===== src/rtl/dca_matrix_step_gen_pkg.sv =====
// Shared definitions for the DCA matrix step generator and the MAC step
// controller: opcode bit positions, step-instruction packing, FSM states.
package dca_matrix_step_gen_pkg;

    localparam int MATRIX_SIZE  = 8;
    localparam int BW_BLOCK_CNT = 8;
    localparam int BW_REM       = $clog2(MATRIX_SIZE);

    localparam int NO_CAL   = 0;
    localparam int LSU0_REQ = 1;
    localparam int LSU1_REQ = 2;
    localparam int LSU2_REQ = 3;
    localparam int LOAD_ACC = 4;
    localparam int BW_OPCODE = 5;

    localparam int BW_STEP_INST = 2 * MATRIX_SIZE + 1 + BW_OPCODE;

    typedef logic [BW_OPCODE-1:0]    opcode_t;
    typedef logic [BW_BLOCK_CNT-1:0] blk_cnt_t;
    typedef logic [BW_REM-1:0]       rem_t;
    typedef logic [MATRIX_SIZE-1:0]  mask_t;

    typedef struct packed {
        mask_t   row_mask;
        mask_t   col_mask;
        logic    last;
        opcode_t opcode;
    } step_inst_t;

    typedef enum logic [1:0] {
        ST_IDLE,
        ST_PRELOAD,
        ST_MAC
    } state_e;

    function automatic opcode_t preload_opcode();
        opcode_t op;
        op           = '0;
        op[NO_CAL]   = 1'b1;
        op[LOAD_ACC] = 1'b1;
        return op;
    endfunction

    function automatic opcode_t mac_opcode(input logic final_k);
        opcode_t op;
        op           = '0;
        op[LSU0_REQ] = 1'b1;
        op[LSU1_REQ] = 1'b1;
        op[LSU2_REQ] = final_k;
        return op;
    endfunction

endpackage


===== src/rtl/dca_edge_mask_gen.sv =====
// Per-axis lane mask: all ones, or the low `rem` lanes on the last
// (partial) block of an axis.
module dca_edge_mask_gen
    import dca_matrix_step_gen_pkg::*;
(
    input  logic  is_last_blk_i,
    input  rem_t  rem_i,
    output mask_t mask_o
);

    // Trim the mask only on a partial final block.
    always_comb begin
        mask_o = '1;
        if (is_last_blk_i && (rem_i != '0)) begin
            for (int i = 0; i < MATRIX_SIZE; i++) begin
                mask_o[i] = (i < int'(rem_i));
            end
        end
    end

endmodule


===== src/rtl/dca_matrix_step_gen.sv =====
// Expands one tiled GEMM command into a registered stream of blocked step
// instructions (r outer, c middle, k inner) with a valid/pop handshake.
module dca_matrix_step_gen
    import dca_matrix_step_gen_pkg::*;
(
    input  logic                    clk,
    input  logic                    rst,
    input  logic                    clear,
    input  logic                    cmd_valid,
    output logic                    cmd_ready,
    input  logic [BW_BLOCK_CNT-1:0] cmd_num_row_blk,
    input  logic [BW_BLOCK_CNT-1:0] cmd_num_col_blk,
    input  logic [BW_BLOCK_CNT-1:0] cmd_num_k_blk,
    input  logic [BW_REM-1:0]       cmd_row_rem,
    input  logic [BW_REM-1:0]       cmd_col_rem,
    input  logic                    cmd_load_acc,
    output logic                    step_valid,
    output logic [BW_STEP_INST-1:0] step_inst,
    input  logic                    step_pop,
    output logic                    busy,
    output logic                    done
);

    localparam blk_cnt_t ONE = blk_cnt_t'(1);

    state_e     state_q, state_d;
    blk_cnt_t   r_q, r_d, c_q, c_d, k_q, k_d;
    blk_cnt_t   nr_q, nr_d, nc_q, nc_d, nk_q, nk_d;
    rem_t       row_rem_q, row_rem_d, col_rem_q, col_rem_d;
    logic       load_acc_q, load_acc_d;
    logic       done_q, done_d;
    step_inst_t inst_q, inst_d;

    logic  row_last_d, col_last_d, k_last_d;
    mask_t row_mask_d, col_mask_d;

    logic  accept;
    logic  zero_dim;
    logic  pop;
    logic  k_end, c_end, r_end;

    assign accept   = cmd_valid && (state_q == ST_IDLE);
    assign zero_dim = (cmd_num_row_blk == '0) || (cmd_num_col_blk == '0)
                   || (cmd_num_k_blk == '0);
    assign pop      = step_pop && (state_q != ST_IDLE);
    assign k_end    = (k_q == nk_q - ONE);
    assign c_end    = (c_q == nc_q - ONE);
    assign r_end    = (r_q == nr_q - ONE);

    // Next-state logic: command latch, tile iteration and completion.
    always_comb begin
        state_d    = state_q;
        r_d        = r_q;
        c_d        = c_q;
        k_d        = k_q;
        nr_d       = nr_q;
        nc_d       = nc_q;
        nk_d       = nk_q;
        row_rem_d  = row_rem_q;
        col_rem_d  = col_rem_q;
        load_acc_d = load_acc_q;
        done_d     = 1'b0;
        unique case (state_q)
            ST_IDLE: begin
                if (accept) begin
                    nr_d       = cmd_num_row_blk;
                    nc_d       = cmd_num_col_blk;
                    nk_d       = cmd_num_k_blk;
                    row_rem_d  = cmd_row_rem;
                    col_rem_d  = cmd_col_rem;
                    load_acc_d = cmd_load_acc;
                    r_d        = '0;
                    c_d        = '0;
                    k_d        = '0;
                    if (zero_dim) begin
                        done_d = 1'b1;
                    end else begin
                        state_d = cmd_load_acc ? ST_PRELOAD : ST_MAC;
                    end
                end
            end
            ST_PRELOAD: begin
                if (pop) begin
                    state_d = ST_MAC;
                    k_d     = '0;
                end
            end
            ST_MAC: begin
                if (pop) begin
                    if (!k_end) begin
                        k_d = k_q + ONE;
                    end else begin
                        k_d = '0;
                        if (r_end && c_end) begin
                            state_d = ST_IDLE;
                            done_d  = 1'b1;
                        end else begin
                            if (c_end) begin
                                c_d = '0;
                                r_d = r_q + ONE;
                            end else begin
                                c_d = c_q + ONE;
                            end
                            state_d = load_acc_q ? ST_PRELOAD : ST_MAC;
                        end
                    end
                end
            end
            default: state_d = ST_IDLE;
        endcase
    end

    assign row_last_d = (r_d == nr_d - ONE);
    assign col_last_d = (c_d == nc_d - ONE);
    assign k_last_d   = (k_d == nk_d - ONE);

    dca_edge_mask_gen u_row_mask (
        .is_last_blk_i (row_last_d),
        .rem_i         (row_rem_d),
        .mask_o        (row_mask_d)
    );

    dca_edge_mask_gen u_col_mask (
        .is_last_blk_i (col_last_d),
        .rem_i         (col_rem_d),
        .mask_o        (col_mask_d)
    );

    // Build the step presented in the next cycle from the next counters.
    always_comb begin
        inst_d = '0;
        if (state_d != ST_IDLE) begin
            inst_d.row_mask = row_mask_d;
            inst_d.col_mask = col_mask_d;
            if (state_d == ST_PRELOAD) begin
                inst_d.opcode = preload_opcode();
            end else begin
                inst_d.opcode = mac_opcode(k_last_d);
                inst_d.last   = row_last_d && col_last_d && k_last_d;
            end
        end
    end

    // State, counters, latched command and registered step output.
    always_ff @(posedge clk) begin
        if (rst || clear) begin
            state_q    <= ST_IDLE;
            r_q        <= '0;
            c_q        <= '0;
            k_q        <= '0;
            nr_q       <= '0;
            nc_q       <= '0;
            nk_q       <= '0;
            row_rem_q  <= '0;
            col_rem_q  <= '0;
            load_acc_q <= 1'b0;
            done_q     <= 1'b0;
            inst_q     <= '0;
        end else begin
            state_q    <= state_d;
            r_q        <= r_d;
            c_q        <= c_d;
            k_q        <= k_d;
            nr_q       <= nr_d;
            nc_q       <= nc_d;
            nk_q       <= nk_d;
            row_rem_q  <= row_rem_d;
            col_rem_q  <= col_rem_d;
            load_acc_q <= load_acc_d;
            done_q     <= done_d;
            inst_q     <= inst_d;
        end
    end

    assign cmd_ready  = (state_q == ST_IDLE);
    assign busy       = (state_q != ST_IDLE);
    assign step_valid = (state_q != ST_IDLE);
    assign step_inst  = inst_q;
    assign done       = done_q;

endmodule


===== config.mk =====
export PLATFORM = asap7
export DESIGN_NAME = dca_matrix_step_gen
export DESIGN_NICKNAME = d
export VERILOG_FILES = /design/src/rtl/dca_matrix_step_gen_pkg.sv /design/src/rtl/dca_edge_mask_gen.sv /design/src/rtl/dca_matrix_step_gen.sv
export SDC_FILE = /design/constraint.sdc
export NUM_CORES = 1
export LEC_CHECK = 0
export BUFFER_PORTS_ARGS = -buffer_cell BUFx3_ASAP7_75t_R
export CAP_MARGIN = 20
export CORE_MARGIN = 1.5
export CORE_UTILIZATION = 55
export CORNER = BC
export DETAILED_ROUTE_END_ITERATION = 10
export PLACE_DENSITY = 0.91
export SLEW_MARGIN = 20
export SYNTH_ARGS = -nofsm -noshare
export SYNTH_HDL_FRONTEND = slang
export SYNTH_HIERARCHICAL = 1
export SYNTH_MINIMUM_KEEP_SIZE = 0
export SYNTH_SLANG_ARGS = --single-unit

===== constraint.sdc =====
# times in ps, capacitances in fF
create_clock -name clk -period 420 [get_ports clk]
set_clock_uncertainty 10 [all_clocks]
set_input_delay 0 -clock clk [delete_from_list [all_inputs] [get_ports clk]]
set_output_delay 0 -clock clk [all_outputs]
set_load 0.5 [all_outputs]

Word level (Yosys, flattened, before mapping)
Cells that the tools add are included.

operators by class
  divide/modulo/power cells = 0
  equality and inequality tests = 9
  multipliers = 0
  $add $sub $neg = 9
  shift operators = 0
  reductions and logical operators = 21
  $lt $le $gt $ge = 14
  bitwise operators = 1
  multiplexer cells = 45

operator list
  cell                                                                   number
  8-bit two-way mux                                                      22
  8-bit equality test                                                    6
  8-bit by 1-bit subtractor with 8-bit output, second input constant     6
  8-bit case mux with 2 select lines                                     2
  8-bit by 1-bit adder with 8-bit output, second input constant          3
  8-bit zero test                                                        3
  8-bit case mux with 3 select lines                                     1
  3-bit < comparator, first input constant                               6
  2-bit two-way mux                                                      8
  1-bit by 3-bit < comparator with 1-bit output, first input constant    4
  2-bit by 3-bit < comparator with 1-bit output, first input constant    4
  3-bit two-way mux                                                      4
  1-bit logical AND                                                      7
  2-bit case mux with 3 select lines                                     1
  3-bit nonzero test                                                     2
  1-bit two-way mux                                                      5
  5-bit two-way mux                                                      1
  2-bit by 1-bit equality test with 1-bit output, second input constant  2
  2-bit nonzero test                                                     2
  1-bit logical OR                                                       3
  3-bit OR reduction                                                     1
  2-bit equality test, second input constant                             1
  2-bit zero test                                                        1
  1-bit case mux with 2 select lines                                     1
  other kinds (3)                                                        3

word-level totals
  register bits = 80
  memories = 0
  bits in latches = 0
  ROM bits = 0
  logic and storage cells = 115
  memory bits (writable) = 0
  output and inout port bits = 26
  input bits = 36

Longest topological paths before layout
Gate-level depths: netlist (run 1).

  depth after elaboration = 10
  gate-level depth with buffers = 17
  depth with buffers taken out = 13

Hierarchy
The synthesis (run 1) kept the hierarchy.

by module, submodules not included
  module               area each (sq um)  cells an instance  sequential area each (sq um)  times used
  dca_matrix_step_gen  78.499             639                22.745                        1
  dca_edge_mask_gen    2.100              20                 0.000                         2

Worst setup path before layout (run 1)
OpenSTA, ideal clock, no wires.

  path type = flip-flop to flip-flop
  start point = register nk_q[2]
  end point = register inst_q, in the netlist step_inst[11]
  slack = 6.3 ps
  arrival = 388.7 ps
  stages on the path, launching flop included = 17
  data required time = 395.0 ps
  setup time = 15.0 ps
  cell sequence = DFFHQNx1 -> AND5x1 -> XNOR2x2 -> OR4x1 -> AO221x1 -> BUFx6f -> AO221x1 -> OA211x2 -> BUFx6f -> MAJx2 -> AND3x1 -> OA221x2 -> OA211x2 -> BUFx6f -> OA31x2 -> NAND2x1 -> AND2x2

between the ends
  cells in the longest elaborated chain, start to end = 8
  elaborated cells on any way between the ends = 14

RTL lines
  element                                      RTL line                    text
  start, declared                              dca_matrix_step_gen.sv:28   blk_cnt_t nr_q, nr_d, nc_q, nc_d, nk_q, nk_d;
  start signal, assigned                       dca_matrix_step_gen.sv:166  nk_q <= nk_d;
  8-bit by 1-bit subtractor with 8-bit output  dca_matrix_step_gen.sv:46   assign k_end = (k_q == nk_q - ONE);
  8-bit equality test                          dca_matrix_step_gen.sv:46
  8-bit two-way mux                            dca_matrix_step_gen.sv:90   if (!k_end) begin
  8-bit two-way mux                            dca_matrix_step_gen.sv:89   if (pop) begin
  8-bit case mux with 2 select lines           dca_matrix_step_gen.sv:63   unique case (state_q)
  8-bit equality test                          dca_matrix_step_gen.sv:114  assign col_last_d = (c_d == nc_d - ONE);
  net col_last_d                               dca_matrix_step_gen.sv:34   logic row_last_d, col_last_d, k_last_d;
  1-bit logical AND                            dca_edge_mask_gen.sv:14     if (is_last_blk_i && (rem_i != '0)) begin
  8-bit two-way mux                            dca_edge_mask_gen.sv:14
  net col_mask_d[5]                            dca_matrix_step_gen.sv:35   mask_t row_mask_d, col_mask_d;
  end signal, assigned                         dca_matrix_step_gen.sv:171  inst_q <= inst_d;
  end, declared                                dca_matrix_step_gen.sv:32   step_inst_t inst_q, inst_d;

The timed path passes the listed nets, and every way through them passes these cells.
A chain may end at the register's enable or synchronous reset.

Worst setup path in the final report (run 1)
  start point = register nk_q[1]
  end point = register inst_q, in the netlist step_inst[15]

between the ends
  cells in the longest elaborated chain, start to end = 8
  elaborated cells on any way between the ends = 14

RTL lines
  element                                      RTL line                    text
  8-bit by 1-bit subtractor with 8-bit output  dca_matrix_step_gen.sv:46
  8-bit equality test                          dca_matrix_step_gen.sv:46
  8-bit two-way mux                            dca_matrix_step_gen.sv:90
  8-bit two-way mux                            dca_matrix_step_gen.sv:89
  8-bit case mux with 2 select lines           dca_matrix_step_gen.sv:63
  8-bit equality test                          dca_matrix_step_gen.sv:113  assign row_last_d = (r_d == nr_d - ONE);
  net row_last_d                               dca_matrix_step_gen.sv:34
  1-bit logical AND                            dca_edge_mask_gen.sv:14
  8-bit two-way mux                            dca_edge_mask_gen.sv:14
  net row_mask_d[1]                            dca_matrix_step_gen.sv:35

The timed path passes the listed nets, and every way through them passes these cells.

==> metrics.md, run 1 <==
| Metric | Value |
|---|---|
| Share of the synthesized area in the top cell type | 0.275 |
| Sw power | 223 uW |
| DR pass1 iterations | 6 |
| Routed WL per cell | just over 2 um |
| Share of cells above drive strength 1 | 0.481 |
| XOR/XNOR Fraction of Synth Area | 0.127 |
| Largest area contributor in the netlist | DFFHQNx1 |
| Max-cap violations | 0 |
| Data arrival, critical path | 451 ps |
| Synth cell types | 45 |
| First-pass GRT wire length | 3020 um |
| Chip width | 15.3 um |
| Post-synthesis cell count | 679 |
| Reg clk slew, reported paths | between 20 and 25 ps |
| Worst-Margin Slew | 94.0 ps |
| CP required | 459 ps |
| Post-route antenna net violation count | 0 |
| Status | complete, no violations |
| Peak VDD IR | roughly 2.6 mV |
| Compound-Gate Fraction of Synth Area | 0.173 |
| Period utilisation layout | 0.982 |
| Inserted Clock Buffers | 9 |
| Die height | 15.3 um |
| FF-to-FF setup slack | between 7 and 8 ps |
| Area share of fa/ha/maj cells after synthesis | 0.00159 |
| Vias per cell | 7.19 |
| Flops & latches, synth | around 80 |
| Top cell family by delay on the critical path | simple AND/OR/NAND/NOR gates |
| Flop pwr share | 0.422 |
| Core Rows | 44 |
| Largest net degree at the start of global routing | 41 |
| Setup WS post-layout | 7.75 ps |
| RSZ-0062 raised after global routing | false |
| DRT Wirelength | between 1500 and 2000 um |
| Final hold vios | 0 |
| Largest family of logic cells by synthesized area | simple AND/OR/NAND/NOR gates |
| Placer Congestion | between 0.5 and 0.6 |
| Worst Setup Start Kind | register |
| Synthesized area | 82.7 um2 |
| Clock power share | 0.255 |
| FMAX | ~2.4 GHz |
| Main synth FF type | DFFHQNx1 |
| Critical path endpoint category | register |
| Yosys warns | 34 |
| Mapped Avg Cell Area | 0.122 um2 |
| Commonest cells post-synth | DFFHQNx1, AND2x2, INVx1 |
| Clock tree buffer depth | 2 |
| Pint | 484 uW |
| Core Util, Final | 0.681 |
| Total power | 708 uW |
| Total global-route track usage | 0.101 |
| Dpl hpwl | 1330 um |
| Via Count | 6729 |
| Worst setup path class | register to register |
| Asr flop ratio synth | 0 |
| Worst slew margin | 0.706 |
| CP bufs+invs | 2 |
| DRT iter0 DRCs | 119 |
| TritonCTS clock tree | built |
| Pins Over Slew Limit | 0 |
| Max stage delay on crit path | a little over 50 ps |
| Nets | 879 |
| Area grow syn2layout | 19.3% |
| Combinational power share | 0.323 |
| Simple-gate share of the synthesized area | 0.341 |
| Clk Latency, worst-skew pair | ~50 ps |
| Top-count cell post-synth | DFFHQNx1 |
| I/O pin cnt | between 60 and 70 |
| Min-delay worst type | input port to register |
| Total clock sinks | 78 |
| Clock Tree Root | BUFx4 |
| Port Buffer Count | 61 |
| Syn nets | just over 700 |
| Core area | 145 um2 |
| Setup TNS | 0 ps |
| Slowest cell on crit path | DFFHQNx2 |
| Final min period | 412 ps |
| Vias in the first global route | 6426 |
| Endpoints failing setup | 0 |
| Crit-path cells | AND5x1 -> XNOR2x2 -> OR4x1 -> AO221x1 -> OR4x2 -> BUFx3 -> NOR2x1 -> AO21x2 -> XNOR2x2 -> AND3x1 -> AND4x2 -> INVx1 -> OR4x1 -> AND2x2 |
| Total congestion overflow | 0 |
| Residual DRC | 0 |
| Main area contributors after synthesis | DFFHQNx1, XNOR2x2, AND2x2, NOR2x1, AO21x1 |
| Initial Util | 0.570 |
| CP Max Fanout | 9 |
| Die Footprint | 233 um2 |
| Lkg Pwr | approximately 0.068 uW |
| Sequential-to-total area share from yosys stat | 0.275 |
| Pwr dens | 7170 nW/um2 |
| Htree depth | 3 |
| Worst slack at placement | 9.92 ps |
| Diode count | 0 |
| Net Sw Frac | 0.315 |
worst register-to-register path, delay by kind of cell (launching register included):
kind / cells / stage delay, ps
xor+xnor: 2 / 48
compound gates: 2 / 53
buf+inv: 2 / 37
simple gates: 8 / 213
flops: 1 / 51
layout make-up:
cell class,count,area [um2]
Clock buffer,10,1.04
Clock inverter,6,0.554
Fill cell,617,46.3
Inverter,70,3.09
Multi-Input combinational cell,488,53.1
Sequential cell,78,22.8
Tap cell,88,2.57
Tie cell,2,0.0875
Timing Repair Buffer,194,15.5
flip-flops by register name (all words and copies together) (netlist names):
| signal | cells |
|---|---|
| c_q | 8 |
| col_rem_q | 3 |
| done | 1 |
| k_q | 8 |
| load_acc_q | 1 |
| nc_q | 8 |
| nk_q | 8 |
| nr_q | 8 |
| r_q | 8 |
| row_rem_q | 3 |
| state_q | 2 |
| step_inst | 20 |
cell families (layout without fill, tap and decap cells):
| group | after synthesis | count (layout) |
|---|---|---|
| other | 2 | 2 |
| adders and majority gates | 1 | 1 |
| DFF | 78 | 78 |
| buffers and inverters | 111 | 280 |
| and+or+nand+nor | 296 | 296 |
| xor gates and xnor gates | 65 | 65 |
| AOI/OAI and AO/OA | 126 | 126 |
path summary, 6_finish.rpt:
path,to,start,depth (start not counted)
worst max-delay path,step_inst[15]$_SDFF_PP0_,nk_q[1]$_SDFF_PP0_,14
worst max register to register,step_inst[15]$_SDFF_PP0_,nk_q[1]$_SDFF_PP0_,14
worst min-delay path,row_rem_q[0]$_SDFF_PP0_,cmd_row_rem[0],4
worst min register to register,c_q[6]$_SDFF_PP0_,c_q[6]$_SDFF_PP0_,1
power groups by stage:
stage / Sequential [uW] / Clock, uW / Combinational, uW
finish: 298 / 181 / 229
global route: 299 / 190 / 236
CTS: 298 / 181 / 224
floorplan: 308 / 0 / 171
global placement: 309 / 0 / 198
detailed placement: 309 / 0 / 201
per-layer routing:
metal | track usage | wire, um
M2 | 0.204 | 620
M3 | 0.223 | 992
M4 | 0.0275 | 221
M5 | 0.0282 | 61
M6 | 0 | 0
M7 | 0 | 0
cell usage in the layout (no fill, tap or decap), types with 2 or more instances in the layout:
master and count:
OR3x2 2, OA31x2 3, AO221x1 4, AO32x1 3, INVx1 68, XNOR2x2 39
AOI21x1 15, AND4x2 2, NOR2x1 58, BUFx4 9, BUFx6f 2, NAND2x1 27
INVx6 2, BUFx3 85, OR3x1 29, AO21x1 41, NOR3x1 7, AND5x1 7
AOI211x1 6, XNOR2x1 5, AND2x2 68, AO21x2 3, INVx3 3, XOR2x2 21
DFFHQNx1 77, OR5x1 7, OR4x1 22, OR2x2 13, BUFx2 107, TIEHIx1 2
OA211x2 11, AND4x1 13, OA21x2 25, OAI21x1 9, INVx2 2, NAND3x1 9
AND3x1 29
metrics by stage:
step	hold WS [ps]	area (um2)	std cells
after global routing	0.517	98.7	936
final	0.696	98.7	936
after floorplan	-6.87	82.7	679
after global placement	7.52	88.9	809
after CTS	0.626	98.3	932
after detailed placement	7.83	88.9	809
timing repair:
item,CTS,global route
hold buffers,107,0
setup buffers,0,4
endpoints found under the hold margin,68,0
resized for setup,0,1
setup endpoints to repair,0,5
No activity file was read; power rests on OpenSTA's default activity.
==> run 2: changes to the inputs <==
--- a/config.mk
+++ b/config.mk
@@ -8,10 +8,11 @@
 export BUFFER_PORTS_ARGS = -buffer_cell BUFx3_ASAP7_75t_R
 export CAP_MARGIN = 20
 export CORE_MARGIN = 1.5
-export CORE_UTILIZATION = 55
+export CORE_UTILIZATION = 56
 export CORNER = BC
+export CTS_BUF_LIST = BUFx2_ASAP7_75t_R BUFx4_ASAP7_75t_R BUFx8_ASAP7_75t_R
 export DETAILED_ROUTE_END_ITERATION = 10
-export PLACE_DENSITY = 0.91
+export PLACE_DENSITY = 0.92
 export SLEW_MARGIN = 20
 export SYNTH_ARGS = -nofsm -noshare
 export SYNTH_HDL_FRONTEND = slang
==> run 2 against run 1 <==
Net effect:
- via count is 1.6% lower
- flip-flop and latch count is the same
- die area is 1.4% lower
- setup slack hardly changed
- power shrank 1.7%
- sequential share of layout area is 0.50 points higher
- register-to-register slack about the same
- core utilization fell by 0.88 points
- cell count shrank 3.0%
- largest power group unchanged
==> metrics.md, run 2 (same netlist as run 1, synthesis figures left out) <==
| Metric | Value |
|---|---|
| CP Max Fanout | 9 |
| Max-cap violations | 0 |
| Critical R2R Launch | nk_q[1]$_SDFF_PP0_ |
| Total clock sinks | 78 |
| First-pass GRT wire length | 2980 um |
| Placed insts | between 800 and 900 |
| Setup TNS | 0 ps |
| I/O pin cnt | 62 |
| Initial Util | 0.575 |
| FMAX | 2.43 GHz |
| Max stage delay on crit path | 52 ps |
| Residual DRC | 0 |
| Status | complete, no violations |
| Post-route antenna net violation count | 0 |
| Top cell family by delay on the critical path | simple AND/OR/NAND/NOR gates |
| Worst setup path class | register to register |
| Pint | 491 uW |
| Worst-Margin Slew | 197 ps |
| DR pass1 iterations | 4 |
| Flip-flop count of the largest register after layout | 20 |
| Sw power | 205 uW |
| Critical path endpoint category | register |
| DRT Wirelength | 1870 um |
| Final min period | roughly 410 ps |
| Dpl hpwl | 1310 um |
| Min-delay worst type | input port to register |
| Clock Tree Root | BUFx4 |
| TritonCTS clock tree | built |
| Reg clk slew, reported paths | approximately 18 ps |
| FF-to-FF setup slack | 8 ps |
| Via Count | 6622 |
| Pins Over Slew Limit | 0 |
| R2R depth | 14 |
| Total congestion overflow | 0 |
| CP bufs+invs | 2 |
| Cells on Worst Hold Path | 5 |
| Critical path origin | nk_q[1]$_SDFF_PP0_ |
| Vias in the first global route | 6232 |
| Nets | 852 |
| Area grow syn2layout | 16.7% |
| Lkg Pwr | 0.0664 uW |
| Endpoints failing setup | 0 |
| Core Rows | 44 |
| Die height | 15.2 um |
| Clock power share | 0.249 |
| Pwr dens | 7210 nW/um2 |
| Total global-route track usage | 0.0998 |
| Net Sw Frac | 0.295 |
| Final hold vios | 0 |
| Clock tree buffer depth | 2 |
| Share of cells above drive strength 1 | 0.463 |
| Crit-path cells | AND5x1 -> XNOR2x2 -> OR4x1 -> AO221x2 -> OR4x2 -> BUFx3 -> NOR2x1 -> AO21x2 -> XNOR2x1 -> AND4x1 -> AND4x2 -> INVx1 -> OR4x1 -> AND2x2 |
| Worst slew margin | 0.385 |
| Routed WL per cell | roughly 2 um |
| Clk Latency, worst-skew pair | 49 ps |
| Chip width | 15.2 um |
| Diode count | 0 |
| CP required | 458 ps |
| Post-route insts no fill | between 900 and 1000 |
| Slowest cell on crit path | DFFHQNx1 |
| Core area | roughly 140 um2 |
| Most common cell after layout, fill and taps aside | BUFx2 |
| DRT iter0 DRCs | 168 |
| Cell with the most instances on the worst path | OR4x1 |
| Period utilisation layout | 0.982 |
| Flop pwr share | 0.430 |
| Vias per cell | approximately 7.3 |
| Htree depth | 3 |
| Placer Congestion | 0.585 |
| Die Footprint | 230 um2 |
| Setup Fix Bufs, Post-CTS | 0 |
| Commonest cells after routing, fill and taps aside | BUFx2, BUFx3, DFFHQNx1 |
| Hold path startpoint | cmd_num_col_blk[1] |
| Peak VDD IR | roughly 1.8 mV |
| Port Buffer Count | roughly 60 |
| Critical R2R Capture | step_inst[15]$_SDFF_PP0_ |
| RSZ-0062 raised after global routing | false |
| Inserted Clock Buffers | 9 |
| Largest net degree at the start of global routing | 41 |
| Data arrival, critical path | ~450 ps |
| Hold EP | nc_q[1]$_SDFF_PP0_ |
| Combinational power share | 0.321 |
| Worst Setup Start Kind | register |
| Filler cell count | 602 |
-- run 2: how the worst max path moves through the flow --
| stage | to | cells past startpoint | slack [ps] |
|---|---|---|---|
| after floorplan | step_inst[11]$_SDFF_PP0_ | 16 | 6 |
| after global placement | step_inst[11]$_SDFF_PP0_ | 13 | 14 |
| after detailed placement | step_inst[15]$_SDFF_PP0_ | 14 | 6 |
| after CTS | step_inst[15]$_SDFF_PP0_ | 14 | 7 |
| after global routing | step_inst[15]$_SDFF_PP0_ | 14 | 2 |
| final | step_inst[15]$_SDFF_PP0_ | 14 | 8 |
-- run 2: layout make-up --
class                      count  area [um2]  area share
sequential                    78        22.7       0.236
multi-input combinational    488        53.1       0.550
tap                           88        2.57      0.0266
clock inverter                 4       0.262     0.00272
timing repair buffer         167        13.4       0.139
inverter                      70        3.09      0.0320
tie                            2      0.0875    0.000906
clock buffer                  11        1.27      0.0131
-- run 2: worst reg2reg max path, stage delays in order (launching register included) --
cell      delay, ps
DFFHQNx1         52
AND5x1           35
XNOR2x2          27
OR4x1            29
AO221x2          38
OR4x2            47
BUFx3            24
NOR2x1            9
AO21x2           18
XNOR2x1          16
AND4x1           22
AND4x2           30
INVx1            12
OR4x1            27
AND2x2           16
-- run 2: per-layer routing --
| layer | vias up | wire, um | GRT usage |
|---|---|---|---|
| M1 | 2557 | - | - |
| M6 | 0 | 0 | 0 |
| M2 | 3475 | 607 | 0.200 |
| M5 | 0 | 87 | 0.0381 |
| M4 | 85 | 209 | 0.0251 |
| M7 | - | 0 | 0 |
| M3 | 505 | 964 | 0.218 |
-- run 2: power by group through the flow --
| stage | clock [uW] | sequential (uW) | combinational, uW |
|---|---|---|---|
| floorplan | 0 | 308 | 171 |
| detailed placement | 0 | 309 | 201 |
| global placement | 0 | 309 | 198 |
| CTS | 175 | 299 | 220 |
| global route | 182 | 299 | 231 |
| finish | 173 | 299 | 223 |
-- run 2: stage by stage --
step,util,hold WS (ps),cell area [um2],setup WS [ps],power (uW)
3_3_place_gp,0.619,7.66,88.9,14.5,507
4_1_cts,0.672,0.272,96.5,7.28,694
6_report,0.672,2.14,96.5,7.74,696
5_1_grt,0.672,1.57,96.5,1.52,712
2_1_floorplan,-,-6.87,82.7,6.29,479
3_5_place_dp,0.619,7.96,88.9,6.06,510
-- run 2: repair_timing --
| action | CTS | global route |
|---|---|---|
| setup endpoints to repair | 0 | 4 |
| hold buffers | 84 | 0 |
| resized for setup | 0 | 1 |
| endpoints found under the hold margin | 55 | 0 |
==> run 3: changes to the inputs <==
--- a/config.mk
+++ b/config.mk
@@ -7,6 +7,7 @@
 export LEC_CHECK = 0
 export BUFFER_PORTS_ARGS = -buffer_cell BUFx3_ASAP7_75t_R
 export CAP_MARGIN = 20
+export CORE_ASPECT_RATIO = 0.75
 export CORE_MARGIN = 1.5
 export CORE_UTILIZATION = 56
 export CORNER = BC
==> run 3 against run 2 <==
Net effect:
- global-route usage down 0.061 points
- cell count down 1.1%
- clock power up 5%
- largest power group unchanged
- sequential share of layout area about the same
- combinational power about the same
- critical path type unchanged
- sequential power about the same
==> metrics.md, run 3 (same netlist as run 1, synthesis figures left out) <==
| Metric | Value |
|---|---|
| Setup Fix Bufs, Post-CTS | 0 |
| DR pass1 iterations | 4 |
| CP required | 458 ps |
| Post-route antenna net violation count | 0 |
| Flip-flop count of the largest register after layout | 20 |
| Total global-route track usage | 0.0992 |
| Clock tree buffer depth | 2 |
| Status | complete, no violations |
| Reg clk slew, reported paths | 20 ps |
| Commonest cells after routing, fill and taps aside | BUFx2, BUFx3, DFFHQNx1 |
| Die Footprint | 230 um2 |
| Worst slew margin | 0.374 |
| Via Count | 6607 |
| Clk Latency, worst-skew pair | 49 ps |
| Dpl hpwl | 1350 um |
| R2R depth | 13 |
| Pwr dens | roughly 7300 nW/um2 |
| Core Util, Final | 0.672 |
| Total clock sinks | 78 |
| Largest net degree at the start of global routing | 41 |
| Setup TNS | 0 ps |
| FF-to-FF setup slack | 10 ps |
| Core Rows | 38 |
| Routed WL per cell | 2.05 um |
| Nets | 853 |
| M3 WL | 905 um |
| WL M2 | 634 um |
| Vias in the first global route | 6214 |
| Cells on Worst Hold Path | 4 |
| Crit-path cells | AND5x1 -> XNOR2x2 -> OR4x1 -> AO221x2 -> OR4x2 -> OA211x2 -> AO21x2 -> XNOR2x2 -> AND3x1 -> AND4x2 -> INVx1 -> OR4x1 -> AND2x2 |
| DRT iter0 DRCs | 119 |
| Chip width | 17.0 um |
| Most common cell after layout, fill and taps aside | BUFx2 |
| DRT Wirelength | 1850 um |
| CP Max Fanout | 10 |
| Port Buffer Count | 61 |
| M4 wire length | 244 um |
| TritonCTS clock tree | built |
| Endpoints failing setup | 0 |
| Vias per cell | 7.36 |
| Critical path endpoint category | register |
| Period utilisation layout | 0.977 |
| Final min period | a little over 400 ps |
| Peak VDD IR | roughly 2.5 mV |
| Worst setup path class | register to register |
| Worst Setup Start Kind | register |
| Filler cell count | ~630 |
| Placer Congestion | a little over 0.6 |
| Critical path origin | nk_q[1]$_SDFF_PP0_ |
| Pins Over Slew Limit | 0 |
| Die height | about 14 um |
| CP endpoint | step_inst[15]$_SDFF_PP0_ |
| First-pass GRT wire length | roughly 3000 um |
| Inserted Clock Buffers | 9 |
| Worst-Margin Slew | 200 ps |
| Max-cap violations | 0 |
| Critical R2R Launch | nk_q[1]$_SDFF_PP0_ |
| Htree depth | 3 |
| Clock Tree Root | BUFx4 |
| Core area | 143 um2 |
| Diode count | 0 |
| Total congestion overflow | 0 |
| Lkg Pwr | 0.0666 uW |
| FMAX | 2.44 GHz |
| Initial Util | 0.576 |
| Data arrival, critical path | roughly 450 ps |
| Residual DRC | 0 |
| Critical R2R Capture | step_inst[15]$_SDFF_PP0_ |
| Final hold vios | 0 |
| Max stage delay on crit path | roughly 52 ps |
| Area grow syn2layout | 16.6% |
| I/O pin cnt | 62 |
| Slowest cell on crit path | DFFHQNx1 |
| Share of cells above drive strength 1 | 0.465 |
| Min-delay worst type | input port to register |
| RSZ-0062 raised after global routing | false |
run 3: cell types whose count changed in the layout (fill, tap and decap cells not counted), sizes merged:
cell  change
INV       +2
run 3: final cells by class:
cell class                      count  area (um2)  area share
Clock buffer                       10        1.09      0.0113
Clock inverter                      6       0.554     0.00575
Inverter                           70        3.09      0.0321
Multi-Input combinational cell    488        53.1       0.551
Sequential cell                    78        22.7       0.236
Tap cell                           76        2.22      0.0230
Tie cell                            2      0.0875    0.000907
Timing Repair Buffer              168        13.5       0.140
run 3: what timing repair did:
item | CTS | global route
resized for setup | 0 | 1
hold buffers | 87 | 0
endpoints found under the hold margin | 57 | 0
endpoints found under the setup margin | 0 | 1
run 3: how the worst min path moves through the flow:
stage,from,end,slack [ps]
detailed placement,cmd_load_acc,load_acc_q$_SDFFE_PP0P_,7
finish,cmd_row_rem[0],row_rem_q[0]$_SDFF_PP0_,2
floorplan,cmd_load_acc,load_acc_q$_SDFFE_PP0P_,-7
global route,cmd_col_rem[0],col_rem_q[0]$_SDFF_PP0_,1
global placement,cmd_load_acc,load_acc_q$_SDFFE_PP0P_,6
CTS,cmd_col_rem[0],col_rem_q[0]$_SDFF_PP0_,0.006
run 3: through the flow:
step           worst slack, ps  area [um2]  std cells  total power, uW  hold slack, ps
6_report                  9.84        96.4        898              704            1.62
5_1_grt                   4.69        96.4        898              720            1.38
4_1_cts                   7.31        96.4        898              701         0.00604
3_5_place_dp              7.18        88.4        795              510            7.09
3_3_place_gp              12.8        88.4        795              506            6.42
2_1_floorplan             6.29        82.7        679              479           -6.87
run 3: layer usage:
metal	share of wire	vias up	track usage
M1	-	2559	-
M2	0.34	3462	0.218
M3	0.49	504	0.207
M4	0.13	82	0.0329
M5	0.033	0	0.0224
M6	0	0	0
M7	0	-	0
run 3: where the power goes:
part / leakage (uW) / internal, uW / switching, uW
logic: 0.0525 / 123 / 101
clock network: 0.00126 / 71.9 / 110
registers: 0.0128 / 291 / 7.01
run 3: critical path: cells and delay by family, from the launching register on:
family          cells  cell delay [ps]
buf+inv             1               13
flops               1               52
xor+xnor            2               47
simple gates        7              201
compound gates      3               84
